### src/rtl/cam_pattern_gen.sv
// OV7670-style QQVGA RGB444 test-pattern source; CAM_PATTERN_FRAME_CNT_EN adds a frame counter to mode 0.
// Outputs registered, updated only as CAM_pclk falls; no backpressure, en only gates the start of the next frame.
module cam_pattern_gen #(
    parameter int          H_ACTIVE    = 160,
    parameter int          V_ACTIVE    = 120,
    parameter int          H_BLANK     = 16,
    parameter int          V_FRONT     = 10,
    parameter int          VSYNC_LEN   = 4,
    parameter int          V_BACK      = 10,
    parameter logic [11:0] SOLID_COLOR = 12'h0F0
) (
    input  logic       clk,
    input  logic       rst,
    input  logic       en,
    input  logic [1:0] mode,
    output logic       CAM_pclk,
    output logic       CAM_vsync,
    output logic       CAM_href,
    output logic [7:0] CAM_D,
    output logic       frame_done
);
    localparam int XW   = $clog2(H_ACTIVE) + 1;
    localparam int YW   = $clog2(V_ACTIVE) + 1;
    localparam int MX_A = (H_BLANK > V_FRONT) ? H_BLANK : V_FRONT;
    localparam int MX_B = (VSYNC_LEN > V_BACK) ? VSYNC_LEN : V_BACK;
    localparam int BMAX = (MX_A > MX_B) ? MX_A : MX_B;
    localparam int CW   = $clog2(BMAX + 1);

    typedef enum logic [2:0] {
        IDLE   = 3'd0,
        VSYNC  = 3'd1,
        VBACK  = 3'd2,
        LINE   = 3'd3,
        HBLANK = 3'd4,
        VFRONT = 3'd5
    } state_t;

    state_t          state;
    logic [CW-1:0]   cnt;
    logic [XW-1:0]   x;
    logic [YW-1:0]   y;
    logic            phase;
    logic [1:0]      mode_q;
    logic [XW-1:0]   nx;
    logic [YW-1:0]   ny;
    logic [2:0]      bar_idx;
    logic [11:0]     pix;
`ifdef CAM_PATTERN_FRAME_CNT_EN
    logic [11:0]     frame_cnt;
`endif

    // Coordinates of the pixel whose byte goes out at the coming update edge.
    always_comb begin
        nx = x;
        ny = y;
        case (state)
            VBACK: begin
                nx = '0;
                ny = '0;
            end
            HBLANK: begin
                nx = '0;
                ny = y + YW'(1);
            end
            LINE: begin
                if (phase) nx = x + XW'(1);
            end
            default: ;
        endcase
    end

    always_comb begin
        pix     = 12'h000;
        bar_idx = 3'((int'(nx) * 8) / H_ACTIVE);
        case (mode_q)
            2'd0: begin
`ifdef CAM_PATTERN_FRAME_CNT_EN
                pix = 12'(nx) + 12'(ny) + frame_cnt;
`else
                pix = 12'(nx) + 12'(ny);
`endif
            end
            2'd1: begin
                case (bar_idx)
                    3'd0: pix = 12'hFFF;
                    3'd1: pix = 12'hFF0;
                    3'd2: pix = 12'h0FF;
                    3'd3: pix = 12'h0F0;
                    3'd4: pix = 12'hF0F;
                    3'd5: pix = 12'hF00;
                    3'd6: pix = 12'h00F;
                    default: pix = 12'h000;
                endcase
            end
            2'd2: pix = (nx[3] ^ ny[3]) ? 12'hFFF : 12'h000;
            default: pix = SOLID_COLOR;
        endcase
    end

    always_ff @(posedge clk or negedge rst) begin
        if (!rst) begin
            state      <= IDLE;
            cnt        <= '0;
            x          <= '0;
            y          <= '0;
            phase      <= 1'b0;
            mode_q     <= 2'd0;
            CAM_pclk   <= 1'b0;
            CAM_vsync  <= 1'b0;
            CAM_href   <= 1'b0;
            CAM_D      <= 8'h00;
            frame_done <= 1'b0;
`ifdef CAM_PATTERN_FRAME_CNT_EN
            frame_cnt  <= 12'h000;
`endif
        end else begin
            CAM_pclk   <= ~CAM_pclk;
            frame_done <= 1'b0;
            // CAM_pclk high now means this edge drives it low: the update edge.
            if (CAM_pclk) begin
                case (state)
                    IDLE: begin
                        if (en) begin
                            mode_q    <= mode;
                            x         <= '0;
                            y         <= '0;
                            cnt       <= '0;
                            CAM_vsync <= 1'b1;
                            state     <= VSYNC;
                        end
                    end
                    VSYNC: begin
                        if (cnt == CW'(VSYNC_LEN - 1)) begin
                            cnt       <= '0;
                            CAM_vsync <= 1'b0;
                            state     <= VBACK;
                        end else begin
                            cnt <= cnt + CW'(1);
                        end
                    end
                    VBACK: begin
                        if (cnt == CW'(V_BACK - 1)) begin
                            cnt      <= '0;
                            x        <= '0;
                            phase    <= 1'b0;
                            CAM_href <= 1'b1;
                            CAM_D    <= {4'h0, pix[11:8]};
                            state    <= LINE;
                        end else begin
                            cnt <= cnt + CW'(1);
                        end
                    end
                    LINE: begin
                        if (!phase) begin
                            CAM_D <= pix[7:0];
                            phase <= 1'b1;
                        end else if (x == XW'(H_ACTIVE - 1)) begin
                            CAM_href <= 1'b0;
                            CAM_D    <= 8'h00;
                            cnt      <= '0;
                            state    <= HBLANK;
                        end else begin
                            x     <= x + XW'(1);
                            phase <= 1'b0;
                            CAM_D <= {4'h0, pix[11:8]};
                        end
                    end
                    HBLANK: begin
                        if (cnt == CW'(H_BLANK - 1)) begin
                            cnt <= '0;
                            if (y == YW'(V_ACTIVE - 1)) begin
                                state <= VFRONT;
                            end else begin
                                y        <= y + YW'(1);
                                x        <= '0;
                                phase    <= 1'b0;
                                CAM_href <= 1'b1;
                                CAM_D    <= {4'h0, pix[11:8]};
                                state    <= LINE;
                            end
                        end else begin
                            cnt <= cnt + CW'(1);
                        end
                    end
                    VFRONT: begin
                        if (cnt == CW'(V_FRONT - 1)) begin
                            cnt        <= '0;
                            frame_done <= 1'b1;
`ifdef CAM_PATTERN_FRAME_CNT_EN
                            frame_cnt  <= frame_cnt + 12'h001;
`endif
                            if (en) begin
                                mode_q    <= mode;
                                x         <= '0;
                                y         <= '0;
                                CAM_vsync <= 1'b1;
                                state     <= VSYNC;
                            end else begin
                                state <= IDLE;
                            end
                        end else begin
                            cnt <= cnt + CW'(1);
                        end
                    end
                    default: state <= IDLE;
                endcase
            end
        end
    end
endmodule

### config.mk
export PLATFORM = ihp-sg13g2
export DESIGN_NAME = cam_pattern_gen
export DESIGN_NICKNAME = d
export VERILOG_FILES = /design/src/rtl/cam_pattern_gen.sv
export SDC_FILE = /design/constraint.sdc
export NUM_CORES = 1
export LEC_CHECK = 0
export BUFFER_PORTS_ARGS = -buffer_cell sg13g2_buf_1
export CAP_MARGIN = 10
export CORE_ASPECT_RATIO = 1.2
export CORE_MARGIN = 22
export CORE_UTILIZATION = 35
export CTS_BUF_LIST = sg13g2_buf_8
export DETAILED_ROUTE_END_ITERATION = 7
export GPL_TIMING_DRIVEN = 0
export PLACE_DENSITY = 0.58
export RECOVER_POWER = 100
export SLEW_MARGIN = 20
export SYNTH_ARGS = -nofsm -noshare
export SYNTH_HDL_FRONTEND = slang
export SYNTH_SLANG_ARGS = --single-unit
export TNS_END_PERCENT = 1
### constraint.sdc
create_clock -name clk -period 2 [get_ports clk]
set_input_delay 0.4 -clock clk [delete_from_list [all_inputs] [get_ports clk]]
set_output_delay 0.4 -clock clk [all_outputs]
set_load 0.1 [all_outputs]
==> results of run 1 <==
-- critical path, stage by stage (launching register included) --
cell and delay (ns):
dfrbpq_1 0.19, buf_8 0.08, buf_8 0.08, nand2b_1 0.08
buf_8 0.10, nor2_2 0.08, buf_2 0.12, a21o_1 0.13
a21o_1 0.11, buf_4 0.10, buf_16 0.08, nor4_2 0.04
buf_2 0.12, nor4_2 0.18, nor4_1 0.07, and2_1 0.09
nor4_2 0.19, nor3_2 0.08, a22oi_1 0.10
-- flip-flops by register name, summed over array words and instances (netlist names) --
name and cells:
mode_q 2, cnt 5, CAM_D 8, y 8
CAM_href 1, x 9, CAM_vsync 1, frame_done 1
CAM_pclk 1, phase 1, state 3
-- cell usage in the layout, fill, tap and decap left out, types with 19 or more instances in the layout --
master / Yosys / routed
nor2_1: 51 / 47
nand2_1: 47 / 45
nor3_1: 25 / 19
and2_1: 22 / 22
a21oi_1: 21 / 19
buf_2: 9 / 26
buf_1: 23 / 81
o21ai_1: 74 / 74
a22oi_1: 26 / 26
inv_1: 22 / 21
buf_8: 11 / 28
dfrbpq_1: 40 / 38
-- metrics by stage --
step	instances	hold WS, ns	util
5_1_grt	627	0.310	0.419
3_3_place_gp	549	0.283	0.362
2_1_floorplan	533	0.276	-
4_1_cts	625	0.300	0.417
3_5_place_dp	575	0.292	0.372
6_report	627	0.291	0.419
-- cells in the mapped netlist, drive strengths merged --
cell type,n,share of area
a21o,15,0.028
a21oi,26,0.038
a221oi,10,0.021
a22oi,26,0.041
and2,22,0.029
and3,2,0.0037
and4,5,0.011
buf,51,0.091
dfrbpq,40,0.29
inv,23,0.019
mux2,6,0.016
nand2,50,0.055
nand2b,17,0.023
nand3,13,0.017
nand3b,3,0.0056
nand4,5,0.0080
nor2,55,0.060
nor2b,12,0.017
nor3,27,0.038
nor4,13,0.024
o21ai,74,0.098
or2,13,0.017
or3,4,0.0074
or4,4,0.0085
xnor2,16,0.034
xor2,1,0.0021
-- power groups by stage --
stage               Sequential [mW]  Clock [mW]  Combinational (mW)
finish                         1.05       0.547              0.0175
global placement               1.06           0              0.0135
floorplan                      1.06           0            0.000479
CTS                            1.05       0.566              0.0184
global route                   1.05       0.596              0.0197
detailed placement             1.06           0              0.0181
-- final cells by class --
class,instances,area share
flip-flops and latches,40,0.244
plain buffers,47,0.0741
clock buffers,9,0.0263
repair buffers,89,0.109
inverters,23,0.0160
multi-input cells,419,0.531
-- metal layers --
layer | vias to the layer above | global-route usage | share of wire
Metal5 | - | 0 | 0.00085
Metal1 | 2075 | - | -
Metal3 | 179 | 0.0974 | 0.41
Metal4 | 4 | 0.00604 | 0.067
Metal2 | 1921 | 0.172 | 0.52
-- how the worst max path moves through the flow --
stage                     slack, ns      from  cells past startpoint  endpoint
after floorplan                0.03      x[2]                     15  CAM_D[2]
after global placement        -0.19      x[2]                     15  CAM_D[2]
after detailed placement      -0.52  state[0]                     17  CAM_D[0]
after CTS                     -0.09      x[1]                     16  CAM_D[1]
after global routing          -0.25  state[0]                     17  CAM_D[1]
final                         -0.15  state[0]                     18  CAM_D[1]
-- cell families after synthesis --
family	synth area share
AO/OA/AOI/OAI	0.227
multiplexers	0.0159
AND/OR/NAND/NOR	0.325
buffers and inverters	0.110
flip-flops	0.286
XOR/XNOR	0.0361
-- timing repair --
action / in CTS / in global routing
hold buffers: 0 / 0
setup endpoints to repair: 25 / 27
resized for setup: 65 / 8
hold endpoints to repair: 0 / 0
setup buffers: 45 / 2
pin swaps: 36 / 9
cloned: 0 / 0
==> results.toml, run 1 <==
[worst_setup_path]
r2r-start = "state[0]"
r2r_cells = 18
reg2reg_slack_ns = -0.15
arrival_ns = 2.19
startpoint_type = "flip-flop"
critical_path_required_ns = 2.04
crit_path_end_kind = "flip-flop"
path_class = "reg2reg"
cp_max_fo = 8
timing.rr.end = "CAM_D[1]"

[power_and_ir_drop]
p_sw_mw = 0.231
seq_power_share = 0.651
peakVddDrop_mv = 2.49
clkPwrFrac = 0.338
p_int_mw = 1.39
p_leak_nw = 734
power_mw = 1.62
sw_frac_of_total = 0.143
pwr-share-comb = 0.011
powerDensity_nw_per_um2 = 201

[grt]
antenna_found_initial = 0
grt_use_total = 0.0666
grt_max_degree = 9
grt_pass1_wl_mm = 25.7
grt_pass1_vias = 3898
overflow = 0

[timing]
finalSetupTns_ns = -0.651
post-route-period-util = 1.08
drv_fanout = 0
clock_skew_ns = 0.00431
rsz0062_at_grt = "true"
relSlewSlack = 0.830
min_period_ns = 2.15
clock.fmax_mhz = 464
setup_ws_ns = -0.155
setup_viol = 8
drv_slew = 0
worst_pin_slew_ns = 0.427
finalHoldViolCount = 0

[routing]
drtIter0Drc = 274
dr.pass1.iters = 4
ant_nets = 0
wl_metal3_mm = 6.79
wl_per_cell_um = 26.2
num_vias = 4179
totalWireLength_mm = 16.4
drcViolationCount = 0
via_per_inst = 6.67
wl_metal2_mm = 8.55
route.metal4.wl_mm = 1.10

[worst_hold_path]
hold_start = "CAM_href"
hold_depth = 2
hp-class = "reg2reg"
min_to = "CAM_href"

[finish]
multi_input_area_um2 = 4280
final_net_count = 634
seq_area_um2 = 1960
drive_above_1_share = 0.174
fillerInstances = 1260
diodes = 0
areaGrowthSynthToFinish_pct = 17.8
design_area_um2 = 8060

[floorplanning]
tap_cells = 0
die-area_um2 = 33800
dieHeight_um = 197
fp.coreArea_um2 = 19200
ios = 17
die_x_um = 172
start_util = 0.356
placementRows = 40

[clock_tree]
cts_buffers = 9
cts.sinks = 40
clkSlewWorstSetupHoldPaths_ns = 0.03
cts-root-buf = "buf_8"
clock_latency_ns = 0.18
cts_tree = "done"
cts_buffer_depth = 2
cts_max_level = 3

[synthesis]
yosysSeqAreaShare = 0.286
yosysWarnings = 1
synthCells = 533
synth_area_per_cell_um2 = 12.8
syn_nets = 538
ys_types = 37
ys_ff_latch = 40
synth_area_um2 = 6840

[run]
maxCapViolations = 0

[placed_design]
place_congestion = 0.476
port_buffers = 16
preCtsSetupSlack_ns = -0.517
placed_cell_area_um2 = 7150
dp_hpwl_mm = 12.5

[status]
outcome = "complete, but fails checks"
violations = "setup timing"
(Power assumes the default switching activity.)
==> inputs of run 2 (changes only) <==
--- a/config.mk
+++ b/config.mk
@@ -5,6 +5,7 @@
 export SDC_FILE = /design/constraint.sdc
 export NUM_CORES = 1
 export LEC_CHECK = 0
+export ABC_AREA = 1
 export BUFFER_PORTS_ARGS = -buffer_cell sg13g2_buf_1
 export CAP_MARGIN = 10
 export CORE_ASPECT_RATIO = 1.2
@@ -13,7 +14,7 @@
 export CTS_BUF_LIST = sg13g2_buf_8
 export DETAILED_ROUTE_END_ITERATION = 7
 export GPL_TIMING_DRIVEN = 0
-export PLACE_DENSITY = 0.58
+export PLACE_DENSITY = 0.59
 export RECOVER_POWER = 100
 export SLEW_MARGIN = 20
 export SYNTH_ARGS = -nofsm -noshare
==> run 2 against run 1 <==
Net effect: the run still ends with setup timing unresolved; area after synthesis shrank 24%; first-iteration DRC count shrank 30%; non-clock buffer count grew 14; sequential cell count is the same; critical path depth grew 3; register-to-register slack lost 0.25 ns; power grew 140%; via count shrank 17%; worst setup slack lost 0.25 ns; sequential power grew 47%.
==> results.toml, run 2 <==
[status]
outcome = "complete, but fails checks"
violations = "setup timing"

[finish]
top_register = "x"
drive_above_1_share = 0.138
multi_input_area_um2 = 2900
largest_reg_flops = 9
seq_area_um2 = 1970
diodes = 0
layout_common_cells = "buf_1, nand2_1, inv_1"
areaGrowthSynthToFinish_pct = 27.3
reg_top3 = "x: 9 flops, CAM_D: 8 flops, y: 8 flops"
fillerInstances = 936
mostFrequentLayoutCell = "buf_1"
final_net_count = 593

[timing]
setup_ws_ns = -0.404
post-route-period-util = 1.20
rsz0062_at_grt = "true"
holdWs_ns = 0.295
relSlewSlack = 0.829
setup_viol = 9
finalHoldViolCount = 0
drv_fanout = 0
clock_skew_ns = 0.00379
worst_pin_slew_ns = 0.429
drv_slew = 0
min_period_ns = 2.40
clock.fmax_mhz = 416

[synthesis]
synth_compound_area_frac = 0.154
synth_top_area_cell = "dfrbpq_1"
synth_comb_area_leader = "simple AND/OR/NAND/NOR gates"
muxShareOfSynthArea = 0.00694
synth_most_common_cell = "nand2_1"
synth.area.top_cells = "dfrbpq_1, nand2_1, inv_1"
syn_nets = 436
synth_area_per_cell_um2 = 12.1
synth_area_um2 = 5230
synthFlopType = "dfrbpq_1"
yosys.area_share.simple = 0.355
synthTopCellsByCount = "nand2_1, inv_1, nor2_1"
synthCells = 431
yosysSeqAreaShare = 0.375
synth_top_area_frac = 0.375
yosysWarnings = 1
synthXorXnorAreaFrac = 0.0278
ys_ff_latch = 40
ys_types = 27

[routing]
num_vias = 3455
route.metal4.wl_mm = 1.38
wl_per_cell_um = 21.0
wl_metal2_mm = 6.30
drtIter0Drc = 192
drcViolationCount = 0
totalWireLength_mm = 12.5
ant_nets = 0
dr.pass1.iters = 4
wl_metal3_mm = 4.79
via_per_inst = 5.83

[worst_setup_path]
path_class = "reg2reg"
cp_slowest_cell = "dfrbpq_2"
arrival_ns = 2.45
startpoint_type = "flip-flop"
critical_path_required_ns = 2.05
cp_common_cell = "nand3_1"
cp_max_fo = 4
crit_chain = "nand3_1 -> nor3_2 -> nand3_1 -> xnor2_1 -> nand2_1 -> nand2_2 -> nand3_1 -> nand3_1 -> nand2_2 -> nand3_1 -> nand3_1 -> nand2_2 -> nand2_2 -> nand2_2 -> nand3_1 -> nand2_2 -> buf_1 -> nand3_1 -> nand2_1 -> nand2_1 -> a21oi_2"
slowest_delay_ns = 0.19
crit_path_end_kind = "flip-flop"

[floorplanning]
ios = 17
start_util = 0.355
fp.coreArea_um2 = 14700
die-area_um2 = 27700
dieHeight_um = 178
die_x_um = 156
tap_cells = 0
placementRows = 35

[grt]
antenna_found_initial = 0
overflow = 0
grt_use_total = 0.0614
grt_pass1_vias = 3125
grt_max_degree = 9
grt_pass1_wl_mm = 19.2

[clock_tree]
clkSlewWorstSetupHoldPaths_ns = 0.03
cts-root-buf = "buf_8"
clock_latency_ns = 0.17
cts.sinks = 40
cts_buffers = 9
cts_tree = "done"
cts_buffer_depth = 2
cts_max_level = 3

[power_and_ir_drop]
peakVddDrop_mv = 10.9
p_leak_nw = 532
powerDensity_nw_per_um2 = 588

[placed_design]
port_buffers = 16
place_congestion = 0.477
preCtsSetupSlack_ns = -0.562
dp_hpwl_mm = 8.00

[worst_hold_path]
hp-class = "reg2reg"

[run]
maxCapViolations = 0
-- run 2: changes by cell type after synthesis, sizes merged, moves of 12 or more --
| cell | change |
|---|---|
| o21ai | -35 |
| a21o | -12 |
| buf | -47 |
| inv | +46 |
| nor4 | -12 |
| nor3 | -13 |
| or2 | -13 |
| nand2 | +50 |
| a22oi | -16 |
| and2 | -18 |
-- run 2: kinds of logic (layout without fill, tap and decap cells) --
logic type	Yosys count	in the layout
AOI/OAI and AO/OA	84	84
xor gates and xnor gates	10	10
buffers and inverters	73	235
DFF	40	40
muxes	2	2
and+or+nand+nor	222	222
-- run 2: power breakdown --
| group | switching (mW) | total [mW] | internal (mW) |
|---|---|---|---|
| Clock | 0.234 | 0.575 | 0.341 |
| Sequential | 0.0963 | 1.54 | 1.45 |
| Combinational | 1.22 | 1.79 | 0.576 |
-- run 2: layout make-up --
cell class                 count  share of cell area
inverter                      69              0.0597
buffer                         4             0.00436
sequential                    40               0.296
timing repair buffer         146               0.166
clock inverter                 7             0.00572
multi-input combinational    318               0.436
clock buffer                   9              0.0319
-- run 2: worst max-delay path: cells and delay by family (launching register included) --
kind / cells / cell delay (ns)
simple gates: 18 / 1.77
flops: 1 / 0.19
buf+inv: 1 / 0.07
compound gates: 1 / 0.09
xor+xnor: 1 / 0.16
-- run 2: stage by stage --
step | cells | TNS (ns) | total power [mW] | util | area (um^2)
after floorplan | 431 | -0.283 | 2.74 | - | 5240
after global placement | 447 | -3.06 | 3.06 | 0.363 | 5350
after detailed placement | 460 | -3.65 | 3.11 | 0.370 | 5450
after CTS | 572 | -1.64 | 3.83 | 0.438 | 6460
after global routing | 593 | -5.11 | 4.16 | 0.452 | 6660
final | 593 | -3.37 | 3.91 | 0.452 | 6660
-- run 2: repair_timing --
action	CTS	global route
setup buffers	96	21
hold buffers	0	0
pin swaps	23	17
resized for setup	19	18
setup endpoints to repair	8	10
-- run 2: final timing paths --
| check | startpoint | endpoint | slack, ns | cells past startpoint |
|---|---|---|---|---|
| max reg2reg | x[1] | CAM_D[2] | -0.40 | 21 |
| min | CAM_D[5] | CAM_D[5] | 0.30 | 2 |
| min in group asynchronous | rst | CAM_D[6] | 0.58 | 2 |
| max in group asynchronous | rst | x[5] | 0.83 | 4 |
| min reg2reg | CAM_D[5] | CAM_D[5] | 0.30 | 2 |
| max | x[1] | CAM_D[2] | -0.40 | 21 |
-- run 2: layer usage --
layer | vias to the layer above | part of all wire | global-route usage
Metal5 | - | 0 | 0
Metal1 | 1746 | - | -
Metal3 | 193 | 0.38 | 0.0865
Metal2 | 1516 | 0.51 | 0.162
Metal4 | 0 | 0.11 | 0.00706
==> inputs of run 3 (changes only) <==
--- a/config.mk
+++ b/config.mk
@@ -6,10 +6,9 @@
 export NUM_CORES = 1
 export LEC_CHECK = 0
 export ABC_AREA = 1
-export BUFFER_PORTS_ARGS = -buffer_cell sg13g2_buf_1
+export BUFFER_PORTS_ARGS = -buffer_cell sg13g2_buf_2
 export CAP_MARGIN = 10
 export CORE_ASPECT_RATIO = 1.2
-export CORE_MARGIN = 22
 export CORE_UTILIZATION = 35
 export CTS_BUF_LIST = sg13g2_buf_8
 export DETAILED_ROUTE_END_ITERATION = 7
==> run 3 against run 2 <==
Net effect: the run still ends with setup timing unresolved; utilization is 1.3 points lower; final cell count down 5.1%; clock-buffer cell count is the same; design area decreased by 3.3%; fmax rose by 1.6%; first-iteration DRC count is 37% higher; register-to-register slack improved by 0.04 ns; clock power rose by 0.7%.
==> results.toml, run 3 (same netlist as run 2, synthesis figures left out) <==
[timing]
finalHoldViolCount = 0
min_period_ns = 2.37
setup_ws_ns = -0.366
drv_fanout = 0
clock.fmax_mhz = 423
drv_slew = 0
worst_pin_slew_ns = 0.435
rsz0062_at_grt = "true"
post-route-period-util = 1.18
setup_viol = 9
clock_skew_ns = 0.00395
relSlewSlack = 0.827

[clock_tree]
cts_tree = "done"
cts_buffer_depth = 2
clkSlewWorstSetupHoldPaths_ns = 0.03
cts.sinks = 40
cts_max_level = 3
clock_latency_ns = 0.17
cts_buffers = 9
cts-root-buf = "buf_8"
holdBufCountCts = 0

[worst_setup_path]
cp_max_fo = 4
critical_path_required_ns = 2.05
r2r-start = "x[1]"
reg2reg_slack_ns = -0.37
crit_path_end_kind = "flip-flop"
timing.rr.end = "CAM_D[0]"
endpoint = "CAM_D[0]"
r2r_cells = 23
path_class = "reg2reg"
arrival_ns = 2.42
startpoint = "x[1]"
startpoint_type = "flip-flop"

[power_and_ir_drop]
powerDensity_nw_per_um2 = 603
sw_frac_of_total = 0.393
p_leak_nw = 540
peakVddDrop_mv = 6.04
p_sw_mw = 1.53
clkPwrFrac = 0.149
p_int_mw = 2.35
power_mw = 3.88
pwr-share-comb = 0.453
seq_power_share = 0.398

[floorplanning]
dieHeight_um = 169
ios = 17
placementRows = 35
die_x_um = 147
start_util = 0.356
tap_cells = 0
fp.coreArea_um2 = 14700
die-area_um2 = 24800

[placed_design]
preCtsSetupSlack_ns = -0.591
port_buffers = 16
dp.cells = 460
dp_hpwl_mm = 8.09
place_congestion = 0.455

[grt]
overflow = 0
grt_pass1_wl_mm = 18.6
grt_pass1_vias = 3039
antenna_found_initial = 0
grt_max_degree = 9
grt_use_total = 0.0659

[routing]
dr.pass1.iters = 4
drcViolationCount = 0
ant_nets = 0
totalWireLength_mm = 11.8
drtIter0Drc = 263
num_vias = 3325
via_per_inst = 5.91
wl_per_cell_um = 21.0

[finish]
final_net_count = 563
mostFrequentLayoutCell = "buf_1"
layout_common_cells = "buf_1, nand2_1, inv_1"
finish.utilization = 0.439
drive_above_1_share = 0.140
top_register = "x"
diodes = 0
largest_reg_flops = 9
stdcell_count = 563
areaGrowthSynthToFinish_pct = 23.1
reg_top3 = "x: 9 flops, CAM_D: 8 flops, y: 8 flops"

[worst_hold_path]
hp-class = "reg2reg"

[status]
violations = "setup timing"
outcome = "complete, but fails checks"

[run]
maxCapViolations = 0
-- run 3: cell count changes in the layout (fill, tap and decap cells not counted) --
cell,previous run,this run
buf_1,134,108
buf_2,15,10
buf_4,0,1
inv_1,70,69
inv_2,3,4
-- run 3: per-layer routing --
metal	track usage	wire [um]	vias to the layer above
Metal5	0	0	-
Metal1	-	-	1690
Metal4	0.00561	1000	0
Metal3	0.0880	4520	174
Metal2	0.182	6320	1461
-- run 3: worst min-delay path by stage --
stage,startpoint,end,slack [ns],depth (start not counted)
6_report,CAM_href,CAM_href,0.29,2
5_1_grt,CAM_href,CAM_href,0.31,2
4_1_cts,CAM_href,CAM_href,0.29,2
3_5_place_dp,CAM_href,CAM_href,0.28,2
3_3_place_gp,CAM_href,CAM_href,0.29,2
2_1_floorplan,cnt[3],cnt[3],0.27,2
-- run 3: worst max-delay path, cell delays in order, from the launching register on --
cell	delay (ns)
dfrbpq_2	0.19
nand3_1	0.12
nor3_2	0.13
nand3_1	0.17
buf_1	0.11
nand2_1	0.06
o21ai_1	0.07
buf_2	0.09
inv_2	0.03
nand3_1	0.12
nand3_1	0.09
nand2_2	0.07
nand2_2	0.04
nand2_2	0.07
nand2_2	0.06
nand2_2	0.06
buf_1	0.08
o21ai_1	0.13
nand3_1	0.13
nand2_2	0.05
nand3_1	0.16
nand3_1	0.08
nand2_1	0.08
a21oi_2	0.07
-- run 3: final cells by class --
type | instances | area, um^2
fillers | 939 | 8230
multi-input cells | 318 | 2900
flip-flops and latches | 40 | 1970
repair buffers | 116 | 884
inverters | 69 | 399
clock buffers | 9 | 212
clock inverters | 7 | 38.1
plain buffers | 4 | 29.0
-- run 3: through the flow --
stage          area, um^2  hold slack, ns  TNS (ns)
6_report             6440           0.287     -2.94
5_1_grt              6440           0.307     -4.45
4_1_cts              6340           0.293     -1.47
2_1_floorplan        5240           0.272    -0.283
3_5_place_dp         5480           0.283     -3.79
3_3_place_gp         5380           0.287     -3.30
-- run 3: power groups by stage --
| stage | Combinational [mW] | Sequential (mW) | Clock, mW |
|---|---|---|---|
| floorplan | 0.898 | 1.84 | 0 |
| global placement | 1.53 | 1.55 | 0 |
| detailed placement | 1.57 | 1.56 | 0 |
| CTS | 1.71 | 1.55 | 0.590 |
| global route | 1.93 | 1.56 | 0.625 |
| finish | 1.76 | 1.54 | 0.579 |
-- run 3: repair_timing --
| action | 4_1_cts | 5_1_grt |
|---|---|---|
| pin swaps | 25 | 11 |
| endpoints found under the setup margin | 8 | 9 |
| hold endpoints to repair | 0 | 0 |
| gates resized for setup | 21 | 7 |
| setup buffers | 73 | 15 |
